<file path="src/rtl/irq_ctrl_if.sv">
// Wishbone register-bus bundle for the interrupt controller.
interface wb_bus_t;
    logic        wb_cyc;
    logic        wb_stb;
    logic        wb_we;
    logic [3:0]  wb_sel;
    logic [31:0] wb_adr;
    logic [31:0] wb_dat_ms;
    logic [31:0] wb_dat_sm;
    logic        wb_ack;
    logic        wb_err;

    modport master (
        output wb_cyc, wb_stb, wb_we, wb_sel, wb_adr, wb_dat_ms,
        input  wb_dat_sm, wb_ack, wb_err
    );

    modport slave (
        input  wb_cyc, wb_stb, wb_we, wb_sel, wb_adr, wb_dat_ms,
        output wb_dat_sm, wb_ack, wb_err
    );
endinterface

</file>
<file path="src/rtl/irq_ctrl.sv">
// Interrupt controller: sticky pending capture, per-source enable, lowest-index priority, Wishbone regs.
// Optional IRQ_CTRL_SYNC_EN adds a 2-flop synchroniser in front of source capture.
module irq_ctrl #(
    parameter int unsigned NUM_SRC = 8
) (
    input  logic               clk,
    input  logic               rst_i,
    input  logic [NUM_SRC-1:0] irq_src_i,
    output logic               irq_o,
    output logic [5:0]         irq_id_o,
    wb_bus_t.slave             wb_bus
);

    localparam int unsigned ID_W    = 6;
    localparam int unsigned DAT_W   = 32;
    localparam logic [31:0] ADR_TOP = 32'hC;

    localparam logic [1:0] REG_PENDING = 2'd0;
    localparam logic [1:0] REG_ENABLE  = 2'd1;
    localparam logic [1:0] REG_EDGE    = 2'd2;
    localparam logic [1:0] REG_CLAIM   = 2'd3;

    logic [NUM_SRC-1:0] pending;
    logic [NUM_SRC-1:0] enable;
    logic [NUM_SRC-1:0] edge_mode;
    logic [NUM_SRC-1:0] prev;
    logic [NUM_SRC-1:0] src;
    logic [NUM_SRC-1:0] set_vec;
    logic [NUM_SRC-1:0] clr_vec;
    logic [NUM_SRC-1:0] masked;
    logic [NUM_SRC-1:0] claim_vec;
    logic [NUM_SRC-1:0] wdata;
    logic [NUM_SRC-1:0] wmask;
    logic [DAT_W-1:0]   rdata;
    logic [1:0]         reg_sel;
    logic               req;
    logic               adr_ok;
    logic               wr;
    logic               rd;

    function automatic logic [DAT_W-1:0] lane_mask(input logic [3:0] sel);
        logic [DAT_W-1:0] m;
        for (int b = 0; b < 4; b++) begin
            m[b*8 +: 8] = {8{sel[b]}};
        end
        return m;
    endfunction

`ifdef IRQ_CTRL_SYNC_EN
    logic [NUM_SRC-1:0] sync_q1;
    logic [NUM_SRC-1:0] sync_q2;

    // Two-stage synchroniser for asynchronous peripheral lines
    always_ff @(posedge clk) begin
        if (rst_i) begin
            sync_q1 <= '0;
            sync_q2 <= '0;
        end else begin
            sync_q1 <= irq_src_i;
            sync_q2 <= sync_q1;
        end
    end

    assign src = sync_q2;
`else
    assign src = irq_src_i;
`endif

    assign req     = wb_bus.wb_cyc & wb_bus.wb_stb & ~wb_bus.wb_ack;
    assign adr_ok  = (wb_bus.wb_adr <= ADR_TOP);
    assign reg_sel = wb_bus.wb_adr[3:2];
    assign wr      = req & adr_ok & wb_bus.wb_we;
    assign rd      = req & adr_ok & ~wb_bus.wb_we;
    assign wmask   = NUM_SRC'(lane_mask(wb_bus.wb_sel));
    assign wdata   = NUM_SRC'(wb_bus.wb_dat_ms & lane_mask(wb_bus.wb_sel));

    // Edge-mode sources only capture on a 0->1 transition
    assign set_vec = src & ~(edge_mode & prev);
    assign masked  = pending & enable;
    assign irq_o   = |masked;

    // Lowest index wins: scanning downward leaves the lowest hit last
    always_comb begin
        irq_id_o  = '0;
        claim_vec = '0;
        for (int i = int'(NUM_SRC) - 1; i >= 0; i--) begin
            if (masked[i]) begin
                irq_id_o     = ID_W'(i + 1);
                claim_vec    = '0;
                claim_vec[i] = 1'b1;
            end
        end
    end

    always_comb begin
        clr_vec = '0;
        if (wr && (reg_sel == REG_PENDING)) begin
            clr_vec = wdata;
        end
        if (rd && (reg_sel == REG_CLAIM)) begin
            clr_vec = claim_vec;
        end
    end

    always_comb begin
        rdata = '0;
        case (reg_sel)
            REG_PENDING: rdata = DAT_W'(pending);
            REG_ENABLE:  rdata = DAT_W'(enable);
            REG_EDGE:    rdata = DAT_W'(edge_mode);
            REG_CLAIM:   rdata = DAT_W'(irq_id_o);
            default:     rdata = '0;
        endcase
    end

    // Set is OR-ed after clear so a concurrent set always wins
    always_ff @(posedge clk) begin
        if (rst_i) begin
            pending          <= '0;
            enable           <= '0;
            edge_mode        <= '0;
            prev             <= '0;
            wb_bus.wb_ack    <= 1'b0;
            wb_bus.wb_err    <= 1'b0;
            wb_bus.wb_dat_sm <= '0;
        end else begin
            prev    <= src;
            pending <= (pending & ~clr_vec) | set_vec;
            if (wr && (reg_sel == REG_ENABLE)) begin
                enable <= (enable & ~wmask) | wdata;
            end
            if (wr && (reg_sel == REG_EDGE)) begin
                edge_mode <= (edge_mode & ~wmask) | wdata;
            end
            wb_bus.wb_ack    <= req;
            wb_bus.wb_err    <= req & ~adr_ok;
            wb_bus.wb_dat_sm <= rd ? rdata : '0;
        end
    end

endmodule

</file>
<file path="src/flat_wrapper.sv">
// flat-port wrapper written by rule: the top's interface ports become plain ports
module irq_ctrl_flat 
#(
    parameter int unsigned NUM_SRC = 8
)
  (clk, rst_i, irq_src_i, irq_o, irq_id_o, wb_bus_wb_cyc, wb_bus_wb_stb, wb_bus_wb_we, wb_bus_wb_sel, wb_bus_wb_adr, wb_bus_wb_dat_ms, wb_bus_wb_dat_sm, wb_bus_wb_ack, wb_bus_wb_err);
  wb_bus_t wb_bus_i ();
  input  logic clk;
  input  logic rst_i;
  input  logic [NUM_SRC-1:0] irq_src_i;
  output logic irq_o;
  output logic [5:0] irq_id_o;
  input wire logic [$bits(wb_bus_i.wb_cyc)-1:0] wb_bus_wb_cyc;
  input wire logic [$bits(wb_bus_i.wb_stb)-1:0] wb_bus_wb_stb;
  input wire logic [$bits(wb_bus_i.wb_we)-1:0] wb_bus_wb_we;
  input wire logic [$bits(wb_bus_i.wb_sel)-1:0] wb_bus_wb_sel;
  input wire logic [$bits(wb_bus_i.wb_adr)-1:0] wb_bus_wb_adr;
  input wire logic [$bits(wb_bus_i.wb_dat_ms)-1:0] wb_bus_wb_dat_ms;
  output wire logic [$bits(wb_bus_i.wb_dat_sm)-1:0] wb_bus_wb_dat_sm;
  output wire logic [$bits(wb_bus_i.wb_ack)-1:0] wb_bus_wb_ack;
  output wire logic [$bits(wb_bus_i.wb_err)-1:0] wb_bus_wb_err;
  assign wb_bus_i.wb_cyc = wb_bus_wb_cyc;
  assign wb_bus_i.wb_stb = wb_bus_wb_stb;
  assign wb_bus_i.wb_we = wb_bus_wb_we;
  assign wb_bus_i.wb_sel = wb_bus_wb_sel;
  assign wb_bus_i.wb_adr = wb_bus_wb_adr;
  assign wb_bus_i.wb_dat_ms = wb_bus_wb_dat_ms;
  assign wb_bus_wb_dat_sm = wb_bus_i.wb_dat_sm;
  assign wb_bus_wb_ack = wb_bus_i.wb_ack;
  assign wb_bus_wb_err = wb_bus_i.wb_err;
  irq_ctrl #(.NUM_SRC(NUM_SRC)) u_core (.clk(clk), .rst_i(rst_i), .irq_src_i(irq_src_i), .irq_o(irq_o), .irq_id_o(irq_id_o), .wb_bus(wb_bus_i));
endmodule
</file>
<file path="config.mk">
export PLATFORM = asap7
export DESIGN_NAME = irq_ctrl_flat
export DESIGN_NICKNAME = d
export VERILOG_FILES = /design/src/rtl/irq_ctrl_if.sv /design/src/rtl/irq_ctrl.sv /design/src/flat_wrapper.sv
export SDC_FILE = /design/constraint.sdc
export NUM_CORES = 1
export LEC_CHECK = 0
export BUFFER_PORTS_ARGS = -buffer_cell BUFx2_ASAP7_75t_R
export CORE_MARGIN = 1.2
export CORE_UTILIZATION = 49
export CORNER = TC
export CTS_CLUSTER_DIAMETER = 20
export DETAILED_ROUTE_END_ITERATION = 16
export PLACE_DENSITY = 0.82
export SYNTH_ARGS = -nofsm -noshare
export SYNTH_HDL_FRONTEND = slang
export SYNTH_SLANG_ARGS = --single-unit
</file>
<file path="constraint.sdc">
# times in ps, capacitances in fF
create_clock -name clk -period 380 [get_ports clk]
set_input_delay 76 -clock clk [delete_from_list [all_inputs] [get_ports clk]]
set_output_delay 76 -clock clk [all_outputs]
set_load 5 [all_outputs]
</file>
==> impl_metrics.yaml, run 1 <==
synthesis:
  ys_ff_latch: 42
  yosys.area.top_type: "DFFHQNx1"
  synth_cell_type_count: 27
  netlist_area_sq_um: 34.9
  synth_area_leaders: "DFFHQNx1 35%, OA211x2 8.4%, BUFx2 7.3%, OR4x1 6.4%, INVx1 4.8%"
  synth_seq_area_share_pct: 35.1
  synth_area_per_cell_sq_um: 0.122
  syn-instance-count: 285
  synth_top_area_share_pct: 35.1
  yosys_warnings: 1
routing:
  vias: 2742
  avgViaCountPerCell: 6.62
  m4WireLength_um: 76
  wl_m2_um: 260
  firstDrtPassIters: 4
  wl_um: 773
  antenna_left: 0
  wl_per_cell_um: 1.87
  drc: 0
  wl_m3_um: 366
  first_iter_violations: 65
power:
  p_leak_nw: 33.6
  vdd_drop_max_v: 0.00163
  power_density_nw_per_um2: 6120
setup_path:
  start_kind: "register"
  crit_fanout: 6
  reg2reg_depth: 5
  crit_type: "reg -> out"
  worstSetupEndpointType: "output port"
  critPathArrivalTime_ps: 285
  critPathRequiredTime_ps: 304
floorplanning:
  die_h_um: 10.8
  num_rows: 30
  die-area_sq_um: 117
  start_util_pct: 51.4
  io_pins: 122
  core-area_sq_um: 67.8
  chipWidth_um: 10.8
timing:
  finalSetupViolCount: 0
  rsz0062_at_grt: "false"
  post-route-period-util_pct: 94.9
  fin_crit_ps: 361
  max-slew-margin-rel_pct: 71.3
  slew_viol_final: 0
  setup_tns_ps: 0
  finalHoldViolCount: 0
  tightest_slew_ps: 91.7
  postLayoutSetupSlackWorst_ps: 19.4
  fmax_ghz: 2.77
  clock_skew_ps: 5.20
worst_hold_path:
  hold_path_depth: 2
  hold_path_class: "in -> reg"
placed_design:
  io_buffers: 68
  pre_cts_slack_ps: 23.8
  place_area_sq_um: 40.3
  place_congestion: 0.538
  dpl.hpwl_um: 602
global_route:
  grt_pass1_wl_mm: 1.22
  grt-ovfl-total: 0
  grt_pass1_vias: 2723
  grt_max_degree: 37
  grt_usage_pct: 7.85
clock_tree:
  cts_htree_levels: 2
  clk_latency_ps: 55
  cts_resized: 0
  cts_tree: "done"
  holdBufCountCts: 0
  root_buffer: "BUFx2"
  cts.sinks: 42
  cts.path.max_buffers: 2
  cts_setup_buffers: 0
  path_clk_slew_ps: 38
  cts_buffers: 5
cells_and_area:
  area_growth_pct: 17.8
  nFillCells: 394
  final_area_sq_um: 41.1
  finalNetCount: 434
  final_common_cell: "BUFx2"
  antennaDiodeCount: 0
  mostFrequentLayoutCells: "74 x BUFx2, 42 x DFFHQNx1, 38 x INVx1"
  drive_above_1_share_pct: 39.5
flow_run:
  cap_violations: 0
outcome:
  status: "complete, no violations"
layout make-up:
cell class              count  area (sq um)  area share (%)
tie cells                  26          1.14            2.77
multi-input cells         165          17.9            43.6
flip-flops and latches     42          12.2            29.8
inverters                  38          1.66            4.05
repair buffers             75          5.63            13.7
well taps                  60          1.75            4.26
clock buffers               8         0.758            1.85
Yosys cell counts, drive strengths merged:
cell,n
DFFHQN,42
BUF,39
INV,38
OA211,25
OR4,22
NOR2,17
OR3,17
OA21,14
AND2,13
NAND2,11
NOR3,11
AO21,8
AOI211,8
OR5,5
AND3,3
OR2,3
OAI22,2
AND5,1
AO221,1
AO32,1
AOI21,1
NAND3,1
OA222,1
TIELO,1
critical path, cell delays in order (launching register included):
cell and delay, ps:
DFFHQNx1 76, NOR2x1 37, OR3x1 53, OR3x1 35, BUFx2 28
final timing paths:
path                             from             endpoint  slack (ps)
setup reg to reg     u_core.enable[0]    u_core.pending[4]         116
setup / recovery     u_core.enable[0]                irq_o          19
hold / removal           irq_src_i[7]       u_core.prev[7]          35
hold reg to reg   u_core.edge_mode[1]  u_core.edge_mode[1]          63
per-stage QoR:
step           hold slack, ps  power [mW]  std cells  util, %
2_1_floorplan            59.9       0.174        310        -
3_3_place_gp             64.0       0.183        406     59.5
3_5_place_dp             63.9       0.184        406     59.5
4_1_cts                  33.8       0.251        414     60.6
5_1_grt                  30.9       0.257        414     60.6
6_report                 34.5       0.251        414     60.6
logic make-up (layout without fill, tap and decap cells):
| family | count (synthesis) | after routing | synth area share [%] |
|---|---|---|---|
| AOI/OAI and AO/OA | 61 | 61 | 20.9 |
| buffers and inverters | 77 | 121 | 13.4 |
| DFF | 42 | 42 | 35.1 |
| other | 1 | 26 | 0.125 |
| and+or+nand+nor | 104 | 104 | 30.4 |
layer usage:
metal	GRT usage, %	share of wire, %	up-vias
M1	-	-	1082
M2	15.6	34	1371
M3	15.4	47	212
M4	2.53	9.8	77
M5	4.82	9.1	0
M6	0	0	0
M7	0	0	-
flip-flops by register name (all words and copies together), names as in the netlist:
register,cells
u_core.edge_mode,8
u_core.wb_bus.wb_dat_sm,8
u_core.prev,8
u_core.wb_bus.wb_ack,1
u_core.wb_bus.wb_err,1
u_core.pending,8
u_core.enable,8
where the power goes:
part | switching [mW] | internal (mW)
Combinational | 0.0244 | 0.0176
Clock | 0.0414 | 0.0317
Sequential | 0.00326 | 0.133
No activity file was read; power rests on OpenSTA's default activity.
==> run 2, diff against run 1 <==
--- a/config.mk
+++ b/config.mk
@@ -7,11 +7,12 @@
 export LEC_CHECK = 0
 export BUFFER_PORTS_ARGS = -buffer_cell BUFx2_ASAP7_75t_R
 export CORE_MARGIN = 1.2
-export CORE_UTILIZATION = 49
+export CORE_UTILIZATION = 50
 export CORNER = TC
+export CTS_BUF_LIST = BUFx8_ASAP7_75t_R
 export CTS_CLUSTER_DIAMETER = 20
 export DETAILED_ROUTE_END_ITERATION = 16
-export PLACE_DENSITY = 0.82
+export PLACE_DENSITY = 0.83
 export SYNTH_ARGS = -nofsm -noshare
 export SYNTH_HDL_FRONTEND = slang
 export SYNTH_SLANG_ARGS = --single-unit
==> run 2 against run 1 <==
Via count fell by 1.0%. Setup slack better by 12 ps. Routed wire length rose by 0.13%. First-iteration DRC count is the same. Critical endpoint unchanged.
==> impl_metrics.yaml, run 2 (same netlist as run 1, synthesis figures left out) <==
outcome:
  status: "complete, no violations"
setup_path:
  crit_fanout: 6
  critPathArrivalTime_ps: 273
  worstSetupEndpointType: "output port"
  crit_path_frequent_cell: "OR3x1"
  path_delay_family: "simple AND/OR/NAND/NOR gates"
  reg2reg_depth: 5
  start_kind: "register"
  crit_type: "reg -> out"
  critPathBufInv: 1
  path_cells: "NOR2x1, OR3x1, OR3x1, BUFx2"
  max_stage_delay_ps: 70
  critPathRequiredTime_ps: 304
  cp.depth: 4
  slowest_stage: "DFFHQNx1"
cells_and_area:
  fin_util_pct: 61.8
  drive_above_1_share_pct: 38.8
  area_growth_pct: 18.6
  final_common_cell: "BUFx2"
  mostFrequentLayoutCells: "68 x BUFx2, 42 x DFFHQNx1, 40 x INVx1"
  antennaDiodeCount: 0
  finalNetCount: 434
placed_design:
  dpl.hpwl_um: 594
  io_buffers: 68
  pre_cts_slack_ps: 23.7
  place_congestion: 0.545
timing:
  clock_skew_ps: 2.31
  post-route-period-util_pct: 91.7
  fin_crit_ps: 349
  rsz0062_at_grt: "false"
  postLayoutSetupSlackWorst_ps: 31.4
  tightest_slew_ps: 96.1
  max-slew-margin-rel_pct: 70.0
  setup_tns_ps: 0
  finalSetupViolCount: 0
  slew_viol_final: 0
  hold_ws_ps: 48.7
  finalHoldViolCount: 0
  fmax_ghz: 2.87
worst_hold_path:
  hold_path_depth: 2
  hold_path_class: "in -> reg"
clock_tree:
  cts_resized: 0
  path_clk_slew_ps: 16
  cts.path.max_buffers: 2
  holdBufCountCts: 0
  cts_htree_levels: 2
  root_buffer: "BUFx8"
  cts_buffers: 5
  clk_latency_ps: 48
  cts_tree: "done"
  cts.sinks: 42
  cts_setup_buffers: 0
floorplanning:
  core-area_sq_um: 66.9
  start_util_pct: 52.1
  num_rows: 30
  chipWidth_um: 10.7
  io_pins: 122
  die_h_um: 10.7
  die-area_sq_um: 116
routing:
  avgViaCountPerCell: 6.57
  wl_um: 774
  wl_m3_um: 359
  wl_per_cell_um: 1.87
  drc: 0
  wl_m2_um: 247
  antenna_left: 0
  top_layer_used: "M5"
  first_iter_violations: 65
  m4WireLength_um: 87
  vias: 2714
  firstDrtPassIters: 2
global_route:
  grt_usage_pct: 8.19
  grt-ovfl-total: 0
  grt_pass1_wl_mm: 1.19
  grt_pass1_vias: 2667
  grt_max_degree: 37
power:
  power_density_nw_per_um2: 6470
  vdd_drop_max_v: 0.00180
  p_leak_nw: 34.0
  p_total_mw: 0.267
flow_run:
  cap_violations: 0
-- run 2: cell types whose count changed in the layout (fill, tap and decap cells not counted) --
cell	change
BUFx2	-6
INVx1	+2
BUFx8	+5
BUFx3	-1
BUFx6f	+1
BUFx4f	-1
BUFx10	-1
-- run 2: final cells by class --
cell class / instances / area, sq um
Clock buffer: 5 / 0.875
Clock inverter: 2 / 0.0875
Fill cell: 371 / 25.6
Inverter: 38 / 1.66
Multi-Input combinational cell: 165 / 17.9
Sequential cell: 42 / 12.2
Tap cell: 60 / 1.75
Tie cell: 26 / 1.14
Timing Repair Buffer: 75 / 5.69
-- run 2: final timing paths --
check / from / end / slack [ps]
setup / recovery: u_core.enable[0] / irq_o / 31
setup reg to reg: u_core.enable[0] / u_core.pending[4] / 114
hold / removal: irq_src_i[7] / u_core.prev[7] / 49
hold reg to reg: u_core.edge_mode[4] / u_core.edge_mode[4] / 64
-- run 2: metal layers --
layer	vias up	track usage (%)
M1	1081	-
M2	1333	16.0
M3	219	16.2
M4	81	2.85
M5	0	5.14
M6	0	0
M7	-	0
-- run 2: stage by stage --
stage          instance area, sq um  std cells
2_1_floorplan                  36.0        310
6_report                       41.3        413
4_1_cts                        41.3        413
5_1_grt                        41.3        413
3_5_place_dp                   40.4        406
3_3_place_gp                   40.4        406
-- run 2: power breakdown --
part / switching (mW) / internal, mW
Clock: 0.0412 / 0.0458
Sequential: 0.00322 / 0.135
Combinational: 0.0245 / 0.0177
-- run 2: worst register-to-register path: stages, from the launching register on --
cell and delay, ps:
DFFHQNx1 70, NOR2x1 38, OR3x1 53, OR4x1 45, OA211x2 33, AO21x1 22
==> run 3, diff against run 2 <==
--- a/config.mk
+++ b/config.mk
@@ -13,6 +13,7 @@
 export CTS_CLUSTER_DIAMETER = 20
 export DETAILED_ROUTE_END_ITERATION = 16
 export PLACE_DENSITY = 0.83
+export SETUP_SLACK_MARGIN = 40.0
 export SYNTH_ARGS = -nofsm -noshare
 export SYNTH_HDL_FRONTEND = slang
 export SYNTH_SLANG_ARGS = --single-unit
==> run 3 against run 2 <==
Clock-buffer cell count stayed put. First-iteration DRC count fell by 37%. Worst hold slack lost 0.054 ps. Sequential cell count unchanged. Sequential share of layout area decreased by 0.38 points. Clock power about the same. Largest power group unchanged. Utilization increased by 0.87 points. Critical endpoint is now irq_id_o[1]. Register-to-register slack improved by 15 ps.
==> impl_metrics.yaml, run 3 (same netlist as run 1, synthesis figures left out) <==
placed_design:
  place_area_sq_um: 40.4
  pre_cts_slack_ps: 23.7
  place_congestion: 0.545
  io_buffers: 68
  placedCellCount: 406
  dpl.hpwl_um: 594
floorplanning:
  chipWidth_um: 10.7
  die_h_um: 10.7
  start_util_pct: 52.1
  core-area_sq_um: 66.9
  num_rows: 30
  io_pins: 122
  die-area_sq_um: 116
routing:
  wl_per_cell_um: 1.89
  antenna_left: 0
  vias: 2817
  wl_m2_um: 246
  wl_um: 791
  firstDrtPassIters: 3
  m4WireLength_um: 94
  first_iter_violations: 41
  wl_m3_um: 370
  avgViaCountPerCell: 6.74
  drc: 0
cells_and_area:
  fin_cells: 418
  ff_latch_area_sq_um: 12.3
  area_growth_pct: 20.2
  finalNetCount: 439
  final_common_cell: "BUFx2"
  antennaDiodeCount: 0
  multi_input_area_sq_um: 18.0
  final_area_sq_um: 41.9
  nFillCells: 371
  fin_util_pct: 62.6
  mostFrequentLayoutCells: "68 x BUFx2, 41 x DFFHQNx1, 40 x INVx1"
  drive_above_1_share_pct: 40.8
setup_path:
  crit_type: "reg -> out"
  reg2reg_to: "u_core.enable[4]"
  worstSetupEndpointType: "output port"
  crit_fanout: 4
  reg2reg_from: "u_core.wb_bus.wb_ack"
  reg2reg_depth: 4
  critPathArrivalTime_ps: 258
  critPathRequiredTime_ps: 304
  rrSetupSlack_ps: 130
  start_kind: "register"
timing:
  rsz0062_at_grt: "false"
  setup_tns_ps: 0
  fin_crit_ps: 334
  slew_viol_final: 0
  postLayoutSetupSlackWorst_ps: 45.9
  finalHoldViolCount: 0
  max-slew-margin-rel_pct: 71.6
  finalSetupViolCount: 0
  clock_skew_ps: 2.24
  tightest_slew_ps: 90.9
  fmax_ghz: 2.99
  post-route-period-util_pct: 87.9
global_route:
  grt_pass1_vias: 2683
  grt_max_degree: 37
  grt-ovfl-total: 0
  grt_usage_pct: 8.25
  grt_pass1_wl_mm: 1.20
worst_hold_path:
  hold_end: "u_core.prev[7]"
  hold_path_class: "in -> reg"
  hold_path_depth: 2
  hp-start: "irq_src_i[7]"
clock_tree:
  clk_latency_ps: 48
  cts_htree_levels: 2
  path_clk_slew_ps: 16
  cts_buffers: 5
  cts_tree: "done"
  root_buffer: "BUFx8"
  cts.path.max_buffers: 2
  holdBufCountCts: 0
  cts.sinks: 42
power:
  power_density_nw_per_um2: 6410
  vdd_drop_max_v: 0.00181
  p_leak_nw: 35.1
flow_run:
  cap_violations: 0
outcome:
  status: "complete, no violations"
==> run 3: cell count changes in the layout (fill, tap and decap cells not counted) <==
| cell | delta |
|---|---|
| NOR2x1 | -2 |
| OR3x2 | +1 |
| OR3x1 | -1 |
| DFFHQNx2 | +1 |
| NOR2x2 | +2 |
| BUFx3 | +5 |
| DFFHQNx1 | -1 |
==> run 3: per-stage QoR <==
step | hold slack, ps | total power, mW
after global routing | 47.9 | 0.275
after CTS | 48.0 | 0.268
after global placement | 63.3 | 0.183
final | 48.7 | 0.269
after detailed placement | 64.3 | 0.184
after floorplan | 59.9 | 0.174
==> run 3: how the worst max path moves through the flow <==
stage                           start  cells after the start  slack (ps)                          to
global placement     wb_bus_wb_adr[2]                      7          23  u_core.wb_bus.wb_dat_sm[1]
floorplan            wb_bus_wb_adr[8]                      7          61  u_core.wb_bus.wb_dat_sm[1]
finish              u_core.pending[3]                      5          46                 irq_id_o[1]
CTS                 u_core.pending[3]                      5          41                 irq_id_o[1]
global route        u_core.pending[3]                      5          40                 irq_id_o[1]
detailed placement   wb_bus_wb_adr[2]                      7          24  u_core.wb_bus.wb_dat_sm[1]
==> run 3: power by group <==
part	internal (mW)	leakage, nW	switching, mW
clock network	0.0459	1.24	0.0415
registers	0.135	9.40	0.00344
logic	0.0184	24.5	0.0248
==> run 3: layer usage <==
layer | track usage (%) | vias to the layer above | share of wire [%]
M1 | - | 1091 | -
M2 | 16.1 | 1408 | 31
M3 | 16.3 | 233 | 47
M4 | 2.85 | 85 | 12
M5 | 5.14 | 0 | 10
M6 | 0 | 0 | 0
M7 | 0 | - | 0
==> run 3: area by class of cell <==
class	count	share of cell area, %
clock buffers	5	2.09
clock inverters	2	0.209
flip-flops and latches	42	29.3
tie cells	26	2.71
repair buffers	80	14.6
well taps	60	4.17
multi-input cells	165	43.0
inverters	38	3.97
==> run 3: what timing repair did <==
action,CTS,global route
endpoints found under the setup margin,2,3
resized for setup,1,3
setup buffers,1,4
pin swaps,0,1
==> run 3: worst max-delay path: stages, from the launching register on <==
cell and delay (ps):
DFFHQNx1 68, OAI22x1 24, OR4x1 48, AND3x1 24
NOR2x1 14, BUFx2 30
